==> src/rtl/clock_pkg.sv <==
// Shared types and constants for the time-of-day clock: BCD digit, HH:MM:SS record,
// segment patterns and a two-digit BCD increment helper.
package clock_pkg;

    typedef logic [3:0] bcd_t;

    // Packed so that digit n (s1 = 0 .. h10 = 5) sits at bits [4n+3:4n].
    typedef struct packed {
        bcd_t h10;
        bcd_t h1;
        bcd_t m10;
        bcd_t m1;
        bcd_t s10;
        bcd_t s1;
    } time_t;

    localparam logic [6:0] SEG_BLANK = 7'b1111111;
    localparam logic [6:0] SEG_ZERO  = 7'b1000000;
    localparam time_t      TIME_ZERO = '0;

    // Increment a two-digit BCD field, wrapping to 00 after {max_tens, max_ones}.
    function automatic logic [7:0] bcd2_inc(input bcd_t tens, input bcd_t ones,
                                            input bcd_t max_tens, input bcd_t max_ones);
        logic [7:0] r;
        if (tens == max_tens && ones == max_ones) begin
            r = 8'h00;
        end else if (ones == 4'd9) begin
            r = {tens + 4'd1, 4'd0};
        end else begin
            r = {tens, ones + 4'd1};
        end
        return r;
    endfunction

endpackage

==> src/rtl/seg7_decode.sv <==
// BCD digit to active-low 7-segment pattern {g,f,e,d,c,b,a}; non-BCD codes blank the digit.
module seg7_decode
    import clock_pkg::*;
(
    input  logic [3:0] digit,
    output logic [6:0] seg
);

    always_comb begin
        seg = SEG_BLANK;
        case (digit)
            4'd0: seg = SEG_ZERO;
            4'd1: seg = 7'b1111001;
            4'd2: seg = 7'b0100100;
            4'd3: seg = 7'b0110000;
            4'd4: seg = 7'b0011001;
            4'd5: seg = 7'b0010010;
            4'd6: seg = 7'b0000010;
            4'd7: seg = 7'b1111000;
            4'd8: seg = 7'b0000000;
            4'd9: seg = 7'b0010000;
            default: seg = SEG_BLANK;
        endcase
    end

endmodule

==> src/rtl/time_keeper.sv <==
// BCD HH:MM:SS time-of-day counter with hours/minutes set mode and registered 7-segment outputs.
// Define DIGIT_BLINK_EN to blink the field being set at BLINK_HZ.
module time_keeper
    import clock_pkg::*;
#(
    parameter int CLK_HZ   = 50_000_000,
    parameter int BLINK_HZ = 2
) (
    input  logic       CLOCK_50,
    input  logic       rst,
    input  logic       set_hours,
    input  logic       set_minutes,
    input  logic       inc,
    output logic       tick_1hz,
    output logic [6:0] HEX0,
    output logic [6:0] HEX1,
    output logic [6:0] HEX2,
    output logic [6:0] HEX3,
    output logic [6:0] HEX4,
    output logic [6:0] HEX5
);

    localparam int            PW       = (CLK_HZ > 1) ? $clog2(CLK_HZ) : 1;
    localparam logic [PW-1:0] PRESC_TC = PW'(CLK_HZ - 1);

    if (CLK_HZ < 2 || BLINK_HZ < 1) begin : g_cfg_check
        $error("time_keeper: CLK_HZ must be >= 2 and BLINK_HZ >= 1");
    end

    logic [PW-1:0] presc_reg, presc_next;
    time_t         time_reg, time_next;
    logic          min_mode_prev_reg;
    logic          tick_next;
    logic          set_mode, hours_mode, minutes_mode;
    logic          sec_wrap, min_wrap;
    logic          blank_hours, blank_minutes;
    logic [5:0]    field_blank;
    logic [41:0]   hex_bus;

    // Hours set wins when both levels are high.
    assign set_mode     = set_hours | set_minutes;
    assign hours_mode   = set_hours;
    assign minutes_mode = set_minutes & ~set_hours;
    assign sec_wrap     = (time_reg.s10 == 4'd5) && (time_reg.s1 == 4'd9);
    assign min_wrap     = (time_reg.m10 == 4'd5) && (time_reg.m1 == 4'd9);

    always_comb begin
        presc_next = presc_reg;
        time_next  = time_reg;
        tick_next  = 1'b0;
        if (set_mode) begin
            presc_next = '0;
            if (hours_mode) begin
                if (inc) begin
                    {time_next.h10, time_next.h1} = bcd2_inc(time_reg.h10, time_reg.h1, 4'd2, 4'd3);
                end
            end else begin
                if (!min_mode_prev_reg) begin
                    time_next.s10 = 4'd0;
                    time_next.s1  = 4'd0;
                end
                if (inc) begin
                    {time_next.m10, time_next.m1} = bcd2_inc(time_reg.m10, time_reg.m1, 4'd5, 4'd9);
                end
            end
        end else if (presc_reg == PRESC_TC) begin
            presc_next = '0;
            tick_next  = 1'b1;
            {time_next.s10, time_next.s1} = bcd2_inc(time_reg.s10, time_reg.s1, 4'd5, 4'd9);
            if (sec_wrap) begin
                {time_next.m10, time_next.m1} = bcd2_inc(time_reg.m10, time_reg.m1, 4'd5, 4'd9);
            end
            if (sec_wrap && min_wrap) begin
                {time_next.h10, time_next.h1} = bcd2_inc(time_reg.h10, time_reg.h1, 4'd2, 4'd3);
            end
        end else begin
            presc_next = presc_reg + 1'b1;
        end
    end

    always_ff @(posedge CLOCK_50 or posedge rst) begin
        if (rst) begin
            presc_reg         <= '0;
            time_reg          <= TIME_ZERO;
            min_mode_prev_reg <= 1'b0;
        end else begin
            presc_reg         <= presc_next;
            time_reg          <= time_next;
            min_mode_prev_reg <= minutes_mode;
        end
    end

    assign tick_1hz = tick_next;

`ifdef DIGIT_BLINK_EN
    localparam int            HALF     = CLK_HZ / (2 * BLINK_HZ);
    localparam int            BW       = (HALF > 1) ? $clog2(HALF) : 1;
    localparam logic [BW-1:0] BLINK_TC = BW'(HALF - 1);

    if (CLK_HZ < 2 * BLINK_HZ) begin : g_blink_cfg_check
        $error("time_keeper: CLK_HZ must be >= 2*BLINK_HZ with DIGIT_BLINK_EN");
    end

    logic [BW-1:0] blink_cnt_reg, blink_cnt_next;
    logic          blink_off_reg, blink_off_next;

    // Held in the lit phase outside set mode, so entering set mode always starts lit.
    always_comb begin
        blink_cnt_next = blink_cnt_reg;
        blink_off_next = blink_off_reg;
        if (!set_mode || inc) begin
            blink_cnt_next = '0;
            blink_off_next = 1'b0;
        end else if (blink_cnt_reg == BLINK_TC) begin
            blink_cnt_next = '0;
            blink_off_next = ~blink_off_reg;
        end else begin
            blink_cnt_next = blink_cnt_reg + 1'b1;
        end
    end

    always_ff @(posedge CLOCK_50 or posedge rst) begin
        if (rst) begin
            blink_cnt_reg <= '0;
            blink_off_reg <= 1'b0;
        end else begin
            blink_cnt_reg <= blink_cnt_next;
            blink_off_reg <= blink_off_next;
        end
    end

    assign blank_hours   = hours_mode & blink_off_reg;
    assign blank_minutes = minutes_mode & blink_off_reg;
`else
    assign blank_hours   = 1'b0;
    assign blank_minutes = 1'b0;
`endif

    assign field_blank = {blank_hours, blank_hours, blank_minutes, blank_minutes, 2'b00};

    genvar gi;
    generate
        for (gi = 0; gi < 6; gi++) begin : g_digit
            logic [6:0] seg_raw;
            logic [6:0] hex_reg;

            seg7_decode u_dec (
                .digit (time_reg[gi*4 +: 4]),
                .seg   (seg_raw)
            );

            always_ff @(posedge CLOCK_50 or posedge rst) begin
                if (rst) begin
                    hex_reg <= SEG_ZERO;
                end else begin
                    hex_reg <= field_blank[gi] ? SEG_BLANK : seg_raw;
                end
            end

            assign hex_bus[gi*7 +: 7] = hex_reg;
        end
    endgenerate

    assign HEX0 = hex_bus[6:0];
    assign HEX1 = hex_bus[13:7];
    assign HEX2 = hex_bus[20:14];
    assign HEX3 = hex_bus[27:21];
    assign HEX4 = hex_bus[34:28];
    assign HEX5 = hex_bus[41:35];

endmodule

==> config.mk <==
export PLATFORM = asap7
export DESIGN_NAME = time_keeper
export DESIGN_NICKNAME = d
export VERILOG_FILES = /design/src/rtl/clock_pkg.sv /design/src/rtl/seg7_decode.sv /design/src/rtl/time_keeper.sv
export SDC_FILE = /design/constraint.sdc
export NUM_CORES = 1
export LEC_CHECK = 0
export ABC_CLOCK_PERIOD_IN_PS = 865
export BUFFER_PORTS_ARGS = -buffer_cell BUFx3_ASAP7_75t_R
export CORE_MARGIN = 1
export CORE_UTILIZATION = 55
export CORNER = BC
export CTS_CLUSTER_SIZE = 12
export DETAILED_ROUTE_END_ITERATION = 6
export PLACE_DENSITY = 0.79
export SLEW_MARGIN = 0
export SYNTH_ARGS = -nofsm -noshare
export SYNTH_HDL_FRONTEND = slang
export SYNTH_SLANG_ARGS = --single-unit
==> constraint.sdc <==
# times in ps, capacitances in fF
create_clock -name CLOCK_50 -period 865 [get_ports CLOCK_50]
set_clock_uncertainty 20 [all_clocks]
set_input_delay 129.75 -clock CLOCK_50 [delete_from_list [all_inputs] [get_ports CLOCK_50]]
set_output_delay 129.75 -clock CLOCK_50 [all_outputs]
set_load 0.5 [all_outputs]
==> flow_summary.ini, run 1 <==
[synth]
ys_ff_latch = 93
synth_ff_type = DFFASRHQNx1
async_flop_share = 1.00
yosys-top-cells-area = DFFASRHQNx1 47%, AO21x1 5.3%, INVx1 4.9%, NAND2x1 4.6%, OA21x2 3.7%
avgSynthCellArea_um2 = 0.139
yosys.area.top_type = DFFASRHQNx1
synth_top_area_frac = 0.472
synth-seq-area-share = 0.472
yosysWarnings = 1
ys_types = 36
syn_inst = 538
synth_area_um2 = 74.7

[drt]
drt-wirelength-per-cell_um = 1.64
routed_wl_um = 1230
drt_iter0_markers = 124
drc = 0
num_vias = 5170
via_per_inst = 6.90
final_antenna_net_count = 0
drt-pass1-iter-count = 3

[setup_path]
worst-path-buf-inv = 2
path_delay_family = simple AND/OR/NAND/NOR gates
critPathKind = primary input to output port
worst-path-max-fanout = 23
cpPeakStageDelay_ps = 54
end_kind = output port
start_kind = primary input
arrival_ps = 258
path_cells = BUFx3 -> NOR2x1 -> AND5x1 -> BUFx3
crit_top_cell = BUFx3
required_ps = 715
cpMaxStageDelayCell = NOR2x1

[die]
die_w_um = 13.7
io_pins = 48
std_cell_rows = 42
die_y_um = 13.7
start_util = 0.568
die_area_um2 = 186
core_um2 = 132

[timing]
setup_viol = 0
clock.fmax_ghz = 2.45
drv_slew = 0
worst_slew_pin_slew_ps = 140
fin_crit_ps = 408
whs_ps = 21.4
fin_setup_tns_ps = 0
rsz0062_at_grt = false
fin_crit_sh = 0.471
hold_viol = 0
relSlewSlack = 0.562

[power_and_ir_drop]
power_frac_clock = 0.192
switchingPower_uw = 186
pwr-share-seq = 0.433
leakage_uw = 0.0419
max-vdd-ir-drop_mv = 1.77
swShare = 0.369
power_density_nw_per_um2 = 5940
combPwrFrac = 0.376
p_int_uw = 318

[clock_tree]
ctsHtreeMaxLevel = 3
clkSlewWorstSetupHoldPaths_ps = 19
cts-resized-gates = 0
cts_buffers = 9
max-clock-path-buffers = 2
cts_tree = done
postCtsHoldBufs = 0
cts_num_sinks = 93
post-cts-setup-buffers = 0
cts_root_buf = BUFx4
insertion_delay_ps = 48

[layout]
largest_reg_flops = 26
area_growth_pct = 13.7
postLayoutCellArea_um2 = 85.0
nNetsFinal = 666
num_antenna_cells = 0
drive_gt1_frac = 0.230

[global_route]
grt-ovfl-total = 0
grt_max_degree = 57
grtUsageTotal = 0.0850
grt_pass1_wl_um = 2090
first_global_vias = 4734

[placement]
port-buffer-count = 47
routabilityCongestion = 0.549
placed_area_um2 = 83.3
dp_hpwl_um = 894

[hold_path]
hp-class = register to register

[run_status]
status = complete, no violations

[flow_run]
maxCapViolations = 0
-- metal layers --
layer  global-route usage  routed length, um  vias up
M4                 0.0209                116       41
M7                      0                  0        -
M2                  0.186                425     2856
M3                  0.180                644      311
M1                      -                  -     1962
M6                      0                  0        0
M5                 0.0289                 40        0
-- cell usage after synthesis (all sizes together) (2+ instances only) --
cell	count
NOR3	2
AND2	23
OA211	4
XOR2	6
NOR2	26
INV	83
OA21	27
OAI21	16
OAI22	3
AO22	7
DFFASRHQN	93
BUF	28
OR5	5
AND5	9
NAND2	39
AND4	13
AO32	5
XNOR2	7
AND3	28
AO221	3
OR4	9
AO21	45
AOI21	9
OR2	16
OR3	25
-- through the flow --
stage	cells	util	setup slack, ps	total power (uW)
finish	749	0.646	457	505
global route	749	0.646	453	524
CTS	749	0.646	458	507
detailed placement	734	0.633	458	412
global placement	734	0.633	460	409
floorplan	630	-	466	375
-- worst reg2reg max path: cells and delay by family (launching register included) --
kind	cells	stage delay, ps
xor+xnor	1	22
flops	1	56
simple gates	5	209
-- cells in the final DEF (no fill, tap or decap), types with 9 or more instances in the layout --
cell type,netlist,routed
DFFASRHQNx1,93,93
TIEHIx1,1,93
INVx1,83,82
BUFx3,2,48
AO21x1,45,45
NAND2x1,39,39
AND3x1,28,28
OA21x2,27,27
NOR2x1,26,26
OR3x1,24,24
AND2x2,23,23
OAI21x1,16,16
OR2x2,14,14
AND4x1,13,13
OR4x1,9,9
AND5x1,9,9
AOI21x1,9,9
BUFx4,0,9
-- final timing paths --
check,startpoint,end,cells past startpoint,slack (ps)
min in group asynchronous,rst,HEX3[4],2,79
hold reg to reg,presc_reg[15],presc_reg[15],1,21
setup reg to reg,presc_reg[0],time_reg[15],6,545
hold / removal,presc_reg[15],presc_reg[15],1,21
setup / recovery,set_hours,tick_1hz,4,457
max in group asynchronous,rst,HEX0[6],3,614
-- layout make-up --
class / instances / area, um2
fill: 685 / 46.7
sequential: 93 / 35.3
multi-input combinational: 333 / 33.7
timing repair buffer: 48 / 4.20
tie: 93 / 4.07
inverter: 83 / 3.65
tap: 84 / 2.45
clock buffer: 12 / 1.50
clock inverter: 3 / 0.219
-- logic make-up after synthesis --
logic type / after synthesis / share of synthesized area
XOR/XNOR: 13 / 0.0279
AO/OA/AOI/OAI: 124 / 0.179
flip-flops: 93 / 0.472
buffers and inverters: 111 / 0.0773
other: 1 / 0.000585
AND/OR/NAND/NOR: 196 / 0.243
-- power groups by stage --
stage               Combinational (uW)  Clock, uW  Sequential, uW
floorplan                          186          0             188
global placement                   187          0             221
detailed placement                 190          0             222
CTS                                190       98.8             218
global route                       200        104             221
finish                             190       96.7             218
(Power assumes the default switching activity.)
==> run 2, diff against run 1 <==
--- a/config.mk
+++ b/config.mk
@@ -5,14 +5,15 @@
 export SDC_FILE = /design/constraint.sdc
 export NUM_CORES = 1
 export LEC_CHECK = 0
-export ABC_CLOCK_PERIOD_IN_PS = 865
+export ABC_AREA = 1
+export ABC_CLOCK_PERIOD_IN_PS = 333
 export BUFFER_PORTS_ARGS = -buffer_cell BUFx3_ASAP7_75t_R
 export CORE_MARGIN = 1
 export CORE_UTILIZATION = 55
 export CORNER = BC
 export CTS_CLUSTER_SIZE = 12
 export DETAILED_ROUTE_END_ITERATION = 6
-export PLACE_DENSITY = 0.79
+export PLACE_DENSITY = 0.82
 export SLEW_MARGIN = 0
 export SYNTH_ARGS = -nofsm -noshare
 export SYNTH_HDL_FRONTEND = slang
==> constraint.sdc (replaced) <==
# times in ps, capacitances in fF
create_clock -name CLOCK_50 -period 333 [get_ports CLOCK_50]
set_clock_uncertainty 20 [all_clocks]
set_input_delay 49.95 -clock CLOCK_50 [delete_from_list [all_inputs] [get_ports CLOCK_50]]
set_output_delay 49.95 -clock CLOCK_50 [all_outputs]
set_load 0.5 [all_outputs]
==> run 2 against run 1 <==
- die area is 6.8% higher
- clock power grew 130%
- sequential power grew to 2.8 times the previous value
- power grew to 3.0 times the previous value
- global-route usage decreased by 0.058 points
- hold slack lost 18 ps
- wire length up 3.2%
- final cell count is 11% higher
- combinational power grew to 3.5 times the previous value
- register-to-register slack got worse by 490 ps
- synthesized cell count grew 12%
- worst setup slack lost 420 ps
- critical path type is now register to output port
==> flow_summary.ini, run 2 <==
[setup_path]
crit_cells = 8
r2r_end = time_reg[21]
worst-path-max-fanout = 4
arrival_ps = 223
worst-path-buf-inv = 2
r2r_setup_slack_ps = 60
cpPeakStageDelay_ps = 61
rr_startpoint = presc_reg[15]
path_delay_family = simple AND/OR/NAND/NOR gates
worst-r2r-cell-count = 8
required_ps = 263
path_cells = NOR2x2 -> INVx1 -> NOR2x1 -> NAND2x2 -> NOR2x2 -> NAND2x1 -> NOR2x1 -> BUFx3
end_kind = output port
start_kind = register
critPathKind = register to output port
cpMaxStageDelayCell = DFFASRHQNx1

[drt]
via_per_inst = 6.22
drt-wirelength-per-cell_um = 1.52
drc = 0
drt-pass1-iter-count = 4
routed_wl_um = 1270
drt_iter0_markers = 90
num_vias = 5180
final_antenna_net_count = 0

[timing]
relSlewSlack = 0.525
clock.fmax_ghz = 3.41
setup_viol = 0
worst_slew_pin_slew_ps = 152
rsz0062_at_grt = false
fin_setup_tns_ps = 0
fin_crit_ps = 293
drv_slew = 0
hold_viol = 0
fin_crit_sh = 0.881
whs_ps = 3.73
setup_slack_ps = 39.6

[synth]
ys_ff_latch = 93
async_flop_share = 1.00
synth-simple-area-share = 0.306
avgSynthCellArea_um2 = 0.134
synth-seq-area-share = 0.437
syn_inst = 600
yosysMostFrequentCell = INVx1
yosys.area.top_type = DFFASRHQNx1
synth_ff_type = DFFASRHQNx1
synthAdderAreaFrac = 0
yosysWarnings = 1
synth_top_area_frac = 0.437
synth_comb_area_leader = simple AND/OR/NAND/NOR gates
synth_xor_area_frac = 0.0342
synth_compound_area_frac = 0.145
synth_area_um2 = 80.7
yosys-top-cells-area = DFFASRHQNx1 44%, NOR2x1 9.3%, NAND2x1 6.7%, INVx1 5.8%, AO21x1 5.6%
synth_common_cells = 107 x INVx1, 93 x DFFASRHQNx1, 86 x NOR2x1
ys_types = 33

[hold_path]
hp-class = primary input to register
hold_start = set_minutes
whs_path_depth = 3
hold_end = min_mode_prev_reg

[die]
die_y_um = 14.1
die_area_um2 = 199
core_um2 = 143
start_util = 0.564
std_cell_rows = 44
die_w_um = 14.1
io_pins = 48

[placement]
dp_hpwl_um = 1000
placed_cells = 819
port-buffer-count = 47
dp_slack_ps = 65.3
routabilityCongestion = 0.541

[clock_tree]
ctsHtreeMaxLevel = 3
cts_tree = done
cts-resized-gates = 0
insertion_delay_ps = 49
max-clock-path-buffers = 2
cts_root_buf = BUFx4
cts_num_sinks = 93
cts_buffers = 9
clkSlewWorstSetupHoldPaths_ps = 20

[run_status]
status = complete, no violations

[global_route]
first_global_vias = 4879
grtUsageTotal = 0.0844
grt_max_degree = 42
grt_pass1_wl_um = 2190
grt-ovfl-total = 0

[power_and_ir_drop]
leakage_uw = 0.0429
max-vdd-ir-drop_mv = 4.91
power_density_nw_per_um2 = 16300

[layout]
num_antenna_cells = 0
fin_cells = 833
mostFrequentLayoutCell = INVx1
drive_gt1_frac = 0.189
nNetsFinal = 748
final_cell_mix = 106 x INVx1, 93 x DFFASRHQNx1, 93 x TIEHIx1, 86 x NOR2x1, 62 x NAND2x1
fillers = 763
area_growth_pct = 14.1
largest_reg_flops = 26

[flow_run]
maxCapViolations = 0
==> run 2: how the worst max path moves through the flow <==
stage	startpoint	slack, ps	to
floorplan	rst	14	HEX0[6]
global placement	set_hours	70	time_reg[20]
detailed placement	set_hours	65	time_reg[21]
CTS	presc_reg[4]	40	tick_1hz
global route	presc_reg[4]	31	tick_1hz
finish	presc_reg[4]	40	tick_1hz
==> run 2: final cells by class <==
class                           count  area [um2]  area share
Clock buffer                       12        1.30      0.0141
Clock inverter                      1       0.102     0.00111
Inverter                          113        5.07      0.0551
Multi-Input combinational cell    381        39.2       0.426
Sequential cell                    93        35.3       0.383
Tap cell                           88        2.57      0.0279
Tie cell                           93        4.07      0.0442
Timing Repair Buffer               52        4.53      0.0492
==> run 2: worst min-delay path: stages <==
cell and delay [ps]:
BUFx3 12, INVx1 8, NOR2x2 13
==> run 2: kinds of logic after synthesis <==
group	after synthesis
flops	93
buf+inv	125
other cells	1
xor+xnor	17
compound gates	114
simple gates	250
==> run 2: stage by stage <==
step	utilization	area [um2]	power (uW)
after floorplan	-	84.7	1140
after global placement	0.634	90.6	1280
after detailed placement	0.634	90.6	1290
after CTS	0.644	92.1	1510
after global routing	0.644	92.1	1560
final	0.644	92.1	1500
==> run 2: timing repair <==
| item | in CTS | in global routing |
|---|---|---|
| hold buffers | 1 | 0 |
| setup buffers | 0 | 0 |
| hold endpoints to repair | 1 | 0 |
| endpoints found under the setup margin | 0 | 0 |
==> run 2: power breakdown <==
part	total (uW)	leakage, uW	switching, uW	internal, uW
logic	673	0.0314	325	348
registers	603	0.0105	94.6	508
clock network	226	0.00108	131	95.1
total	1500	0.0429	551	951
==> run 2: per-layer routing <==
metal  GRT usage  part of all wire  vias to the layer above  wire length, um
M7             0                 0                        -                0
M6             0                 0                        0                0
M5        0.0287             0.031                        0               39
M4        0.0200             0.075                       40               95
M3         0.178              0.52                      220              663
M2         0.186              0.37                     2867              467
M1             -                 -                     2053                -
==> run 3, diff against run 2 <==
--- a/config.mk
+++ b/config.mk
@@ -8,6 +8,7 @@
 export ABC_AREA = 1
 export ABC_CLOCK_PERIOD_IN_PS = 333
 export BUFFER_PORTS_ARGS = -buffer_cell BUFx3_ASAP7_75t_R
+export CORE_ASPECT_RATIO = 1.4
 export CORE_MARGIN = 1
 export CORE_UTILIZATION = 55
 export CORNER = BC
@@ -17,4 +18,6 @@
 export SLEW_MARGIN = 0
 export SYNTH_ARGS = -nofsm -noshare
 export SYNTH_HDL_FRONTEND = slang
+export SYNTH_HIERARCHICAL = 1
+export SYNTH_MINIMUM_KEEP_SIZE = 0
 export SYNTH_SLANG_ARGS = --single-unit
==> run 3 against run 2 <==
- via count decreased by 3.4%
- hold slack got worse by 1.3 ps
- critical endpoint unchanged
- largest cell class unchanged
- synthesized area is 3.1% higher
- sequential share of layout area shrank 1.1 points
- largest power group unchanged
- flip-flop and latch count stayed put
- first-iteration DRC count is 7.8% higher
- clock power rose by 16%
- wire length is 3.9% lower
- worst setup slack better by 4.4 ps
- combinational power fell by 12%
- non-clock buffer count rose by 2
==> flow_summary.ini, run 3 <==
[drt]
routed_wl_um = 1220
final_antenna_net_count = 0
via_per_inst = 5.81
drt-pass1-iter-count = 5
route.m3.wl_um = 721
drt_iter0_markers = 97
m4_length_um = 71
drt-wirelength-per-cell_um = 1.41
num_vias = 5004
drc = 0
wl_m2_um = 393

[synth]
synth-seq-area-share = 0.424
syn_inst = 612
synth_top_area_frac = 0.424
ys_ff_latch = 93
async_flop_share = 1.00
synth_common_cells = 103 x INVx1, 93 x DFFASRHQNx1, 89 x NAND2x1
avgSynthCellArea_um2 = 0.136
yosys-top-cells-area = DFFASRHQNx1 42%, NAND2x1 9.4%, NOR2x1 7.3%, OAI21x1 5.7%, INVx1 5.4%
yosysMostFrequentCell = INVx1
yosysWarnings = 38
ys_types = 37
yosys.area.top_type = DFFASRHQNx1
synth_area_um2 = 83.2
synth_ff_type = DFFASRHQNx1

[die]
std_cell_rows = 53
core_um2 = 148
die_y_um = 16.6
start_util = 0.561
die_area_um2 = 205
die_w_um = 12.4
io_pins = 48

[layout]
area_growth_pct = 14.0
num_antenna_cells = 0
seq_area_um2 = 35.3
nNetsFinal = 756
largest_reg_flops = 26
drive_gt1_frac = 0.228
fillers = 793
final_cell_mix = 102 x INVx1, 93 x DFFASRHQNx1, 93 x TIEHIx1, 89 x NAND2x1, 69 x NOR2x1
fin_cells = 862
multi_input_area_um2 = 39.7
mostFrequentLayoutCell = INVx1

[power_and_ir_drop]
swShare = 0.399
combPwrFrac = 0.444
switchingPower_uw = 532
power_frac_clock = 0.197
p_int_uw = 803
max-vdd-ir-drop_mv = 6.95
leakage_uw = 0.0460
pwr-share-seq = 0.359
power_density_nw_per_um2 = 14100

[clock_tree]
post-cts-setup-buffers = 0
cts_num_sinks = 93
ctsHtreeMaxLevel = 3
insertion_delay_ps = 49
cts_tree = done
cts_buffers = 9
clkSlewWorstSetupHoldPaths_ps = 22
cts_root_buf = BUFx4
max-clock-path-buffers = 2
cts-resized-gates = 0

[placement]
port-buffer-count = 47
dp_slack_ps = 71.9
dp_hpwl_um = 990
placed_cells = 842
routabilityCongestion = 0.544

[timing]
setup_slack_ps = 44.0
setup_viol = 0
rsz0062_at_grt = false
drv_slew = 0
fin_crit_ps = 289
fin_setup_tns_ps = 0
worst_slew_pin_slew_ps = 86.8
relSlewSlack = 0.729
clock.fmax_ghz = 3.46
fin_crit_sh = 0.868
hold_viol = 0

[setup_path]
worst-path-buf-inv = 2
required_ps = 263
path_cells = NAND2x1 -> NOR2x1 -> NAND2x1 -> NOR2x2 -> NAND3x2 -> INVx1 -> BUFx3
arrival_ps = 219
cp-startpoint = presc_reg[9]
worst-path-max-fanout = 6
critPathKind = register to output port
rr_startpoint = time_reg[1]
path_delay_family = simple AND/OR/NAND/NOR gates
cpPeakStageDelay_ps = 62
cpMaxStageDelayCell = DFFASRHQNx1
end_kind = output port
crit_top_cell = NAND2x1
start_kind = register

[global_route]
grt-ovfl-total = 0
grtUsageTotal = 0.0755
grt_pass1_wl_um = 2080
first_global_vias = 4857
grt_max_degree = 27

[flow_run]
maxCapViolations = 0

[hold_path]
hp-class = primary input to async pin

[run_status]
status = complete, no violations
==> run 3: cell count changes after synthesis, moves of 6 or more <==
cell and change:
INVx2 +15, BUFx6f +9, XOR2x2 +7, NOR3x1 -9, AND2x2 -9, NAND2x2 +6, OAI21x1 +22, AO21x1 -31
NAND2x1 +27, NOR2x1 -17, AOI21x1 -14
==> run 3: power by group through the flow <==
stage	combinational, uW	clock (uW)	sequential (uW)
finish	592	263	480
floorplan	502	0	485
global placement	583	0	489
detailed placement	594	0	491
CTS	596	266	480
global route	622	276	484
==> run 3: path summary, 6_finish.rpt <==
path                                end  slack, ps  depth (start not counted)
max                            tick_1hz         44                          7
min reg2reg                 time_reg[7]         24                          1
max in group asynchronous       HEX5[6]        217                          4
min in group CLOCK_50      presc_reg[0]          9                          4
max reg2reg                time_reg[16]         73                          7
min                        time_reg[13]          2                          3
==> run 3: what timing repair did <==
action | in CTS | in global routing
hold buffers | 4 | 0
hold endpoints to repair | 21 | 0
setup endpoints to repair | 0 | 0
==> run 3: cells by family after synthesis <==
| kind of cell | share of synthesized area |
|---|---|
| compound gates | 0.135 |
| xor+xnor | 0.0431 |
| buf+inv | 0.0990 |
| flops | 0.424 |
| other cells | 0.000526 |
| simple gates | 0.299 |
==> run 3: metal layers <==
layer	global-route usage	vias to the layer above	share of wire
M1	-	2041	-
M2	0.146	2747	0.32
M3	0.178	174	0.59
M4	0.0167	42	0.058
M5	0.0223	0	0.025
M6	0	0	0
M7	0	-	0
==> run 3: worst register-to-register path, stage by stage (launching register included) <==
cell         delay (ps)
DFFASRHQNx1          59
INVx3                21
NOR2x1               19
NAND2x2              12
OAI21x1              19
OAI21x1              15
AOI21x1              42
XOR2x2               38
==> run 3: layout make-up <==
class                   count  share of cell area
multi-input cells         371               0.418
tie cells                  93              0.0429
flip-flops and latches     93               0.372
well taps                 106              0.0326
clock buffers              12              0.0158
clock inverters             4             0.00354
inverters                 129              0.0647
repair buffers             54              0.0504
==> run 3: through the flow <==
step | hold WS (ps) | area (um2) | power, uW | utilization
6_report | 2.47 | 94.8 | 1330 | 0.639
3_3_place_gp | 23.0 | 92.7 | 1070 | 0.625
2_1_floorplan | 21.5 | 87.2 | 987 | -
5_1_grt | 2.64 | 94.8 | 1380 | 0.639
4_1_cts | 4.21 | 94.8 | 1340 | 0.639
3_5_place_dp | 24.0 | 92.7 | 1090 | 0.625
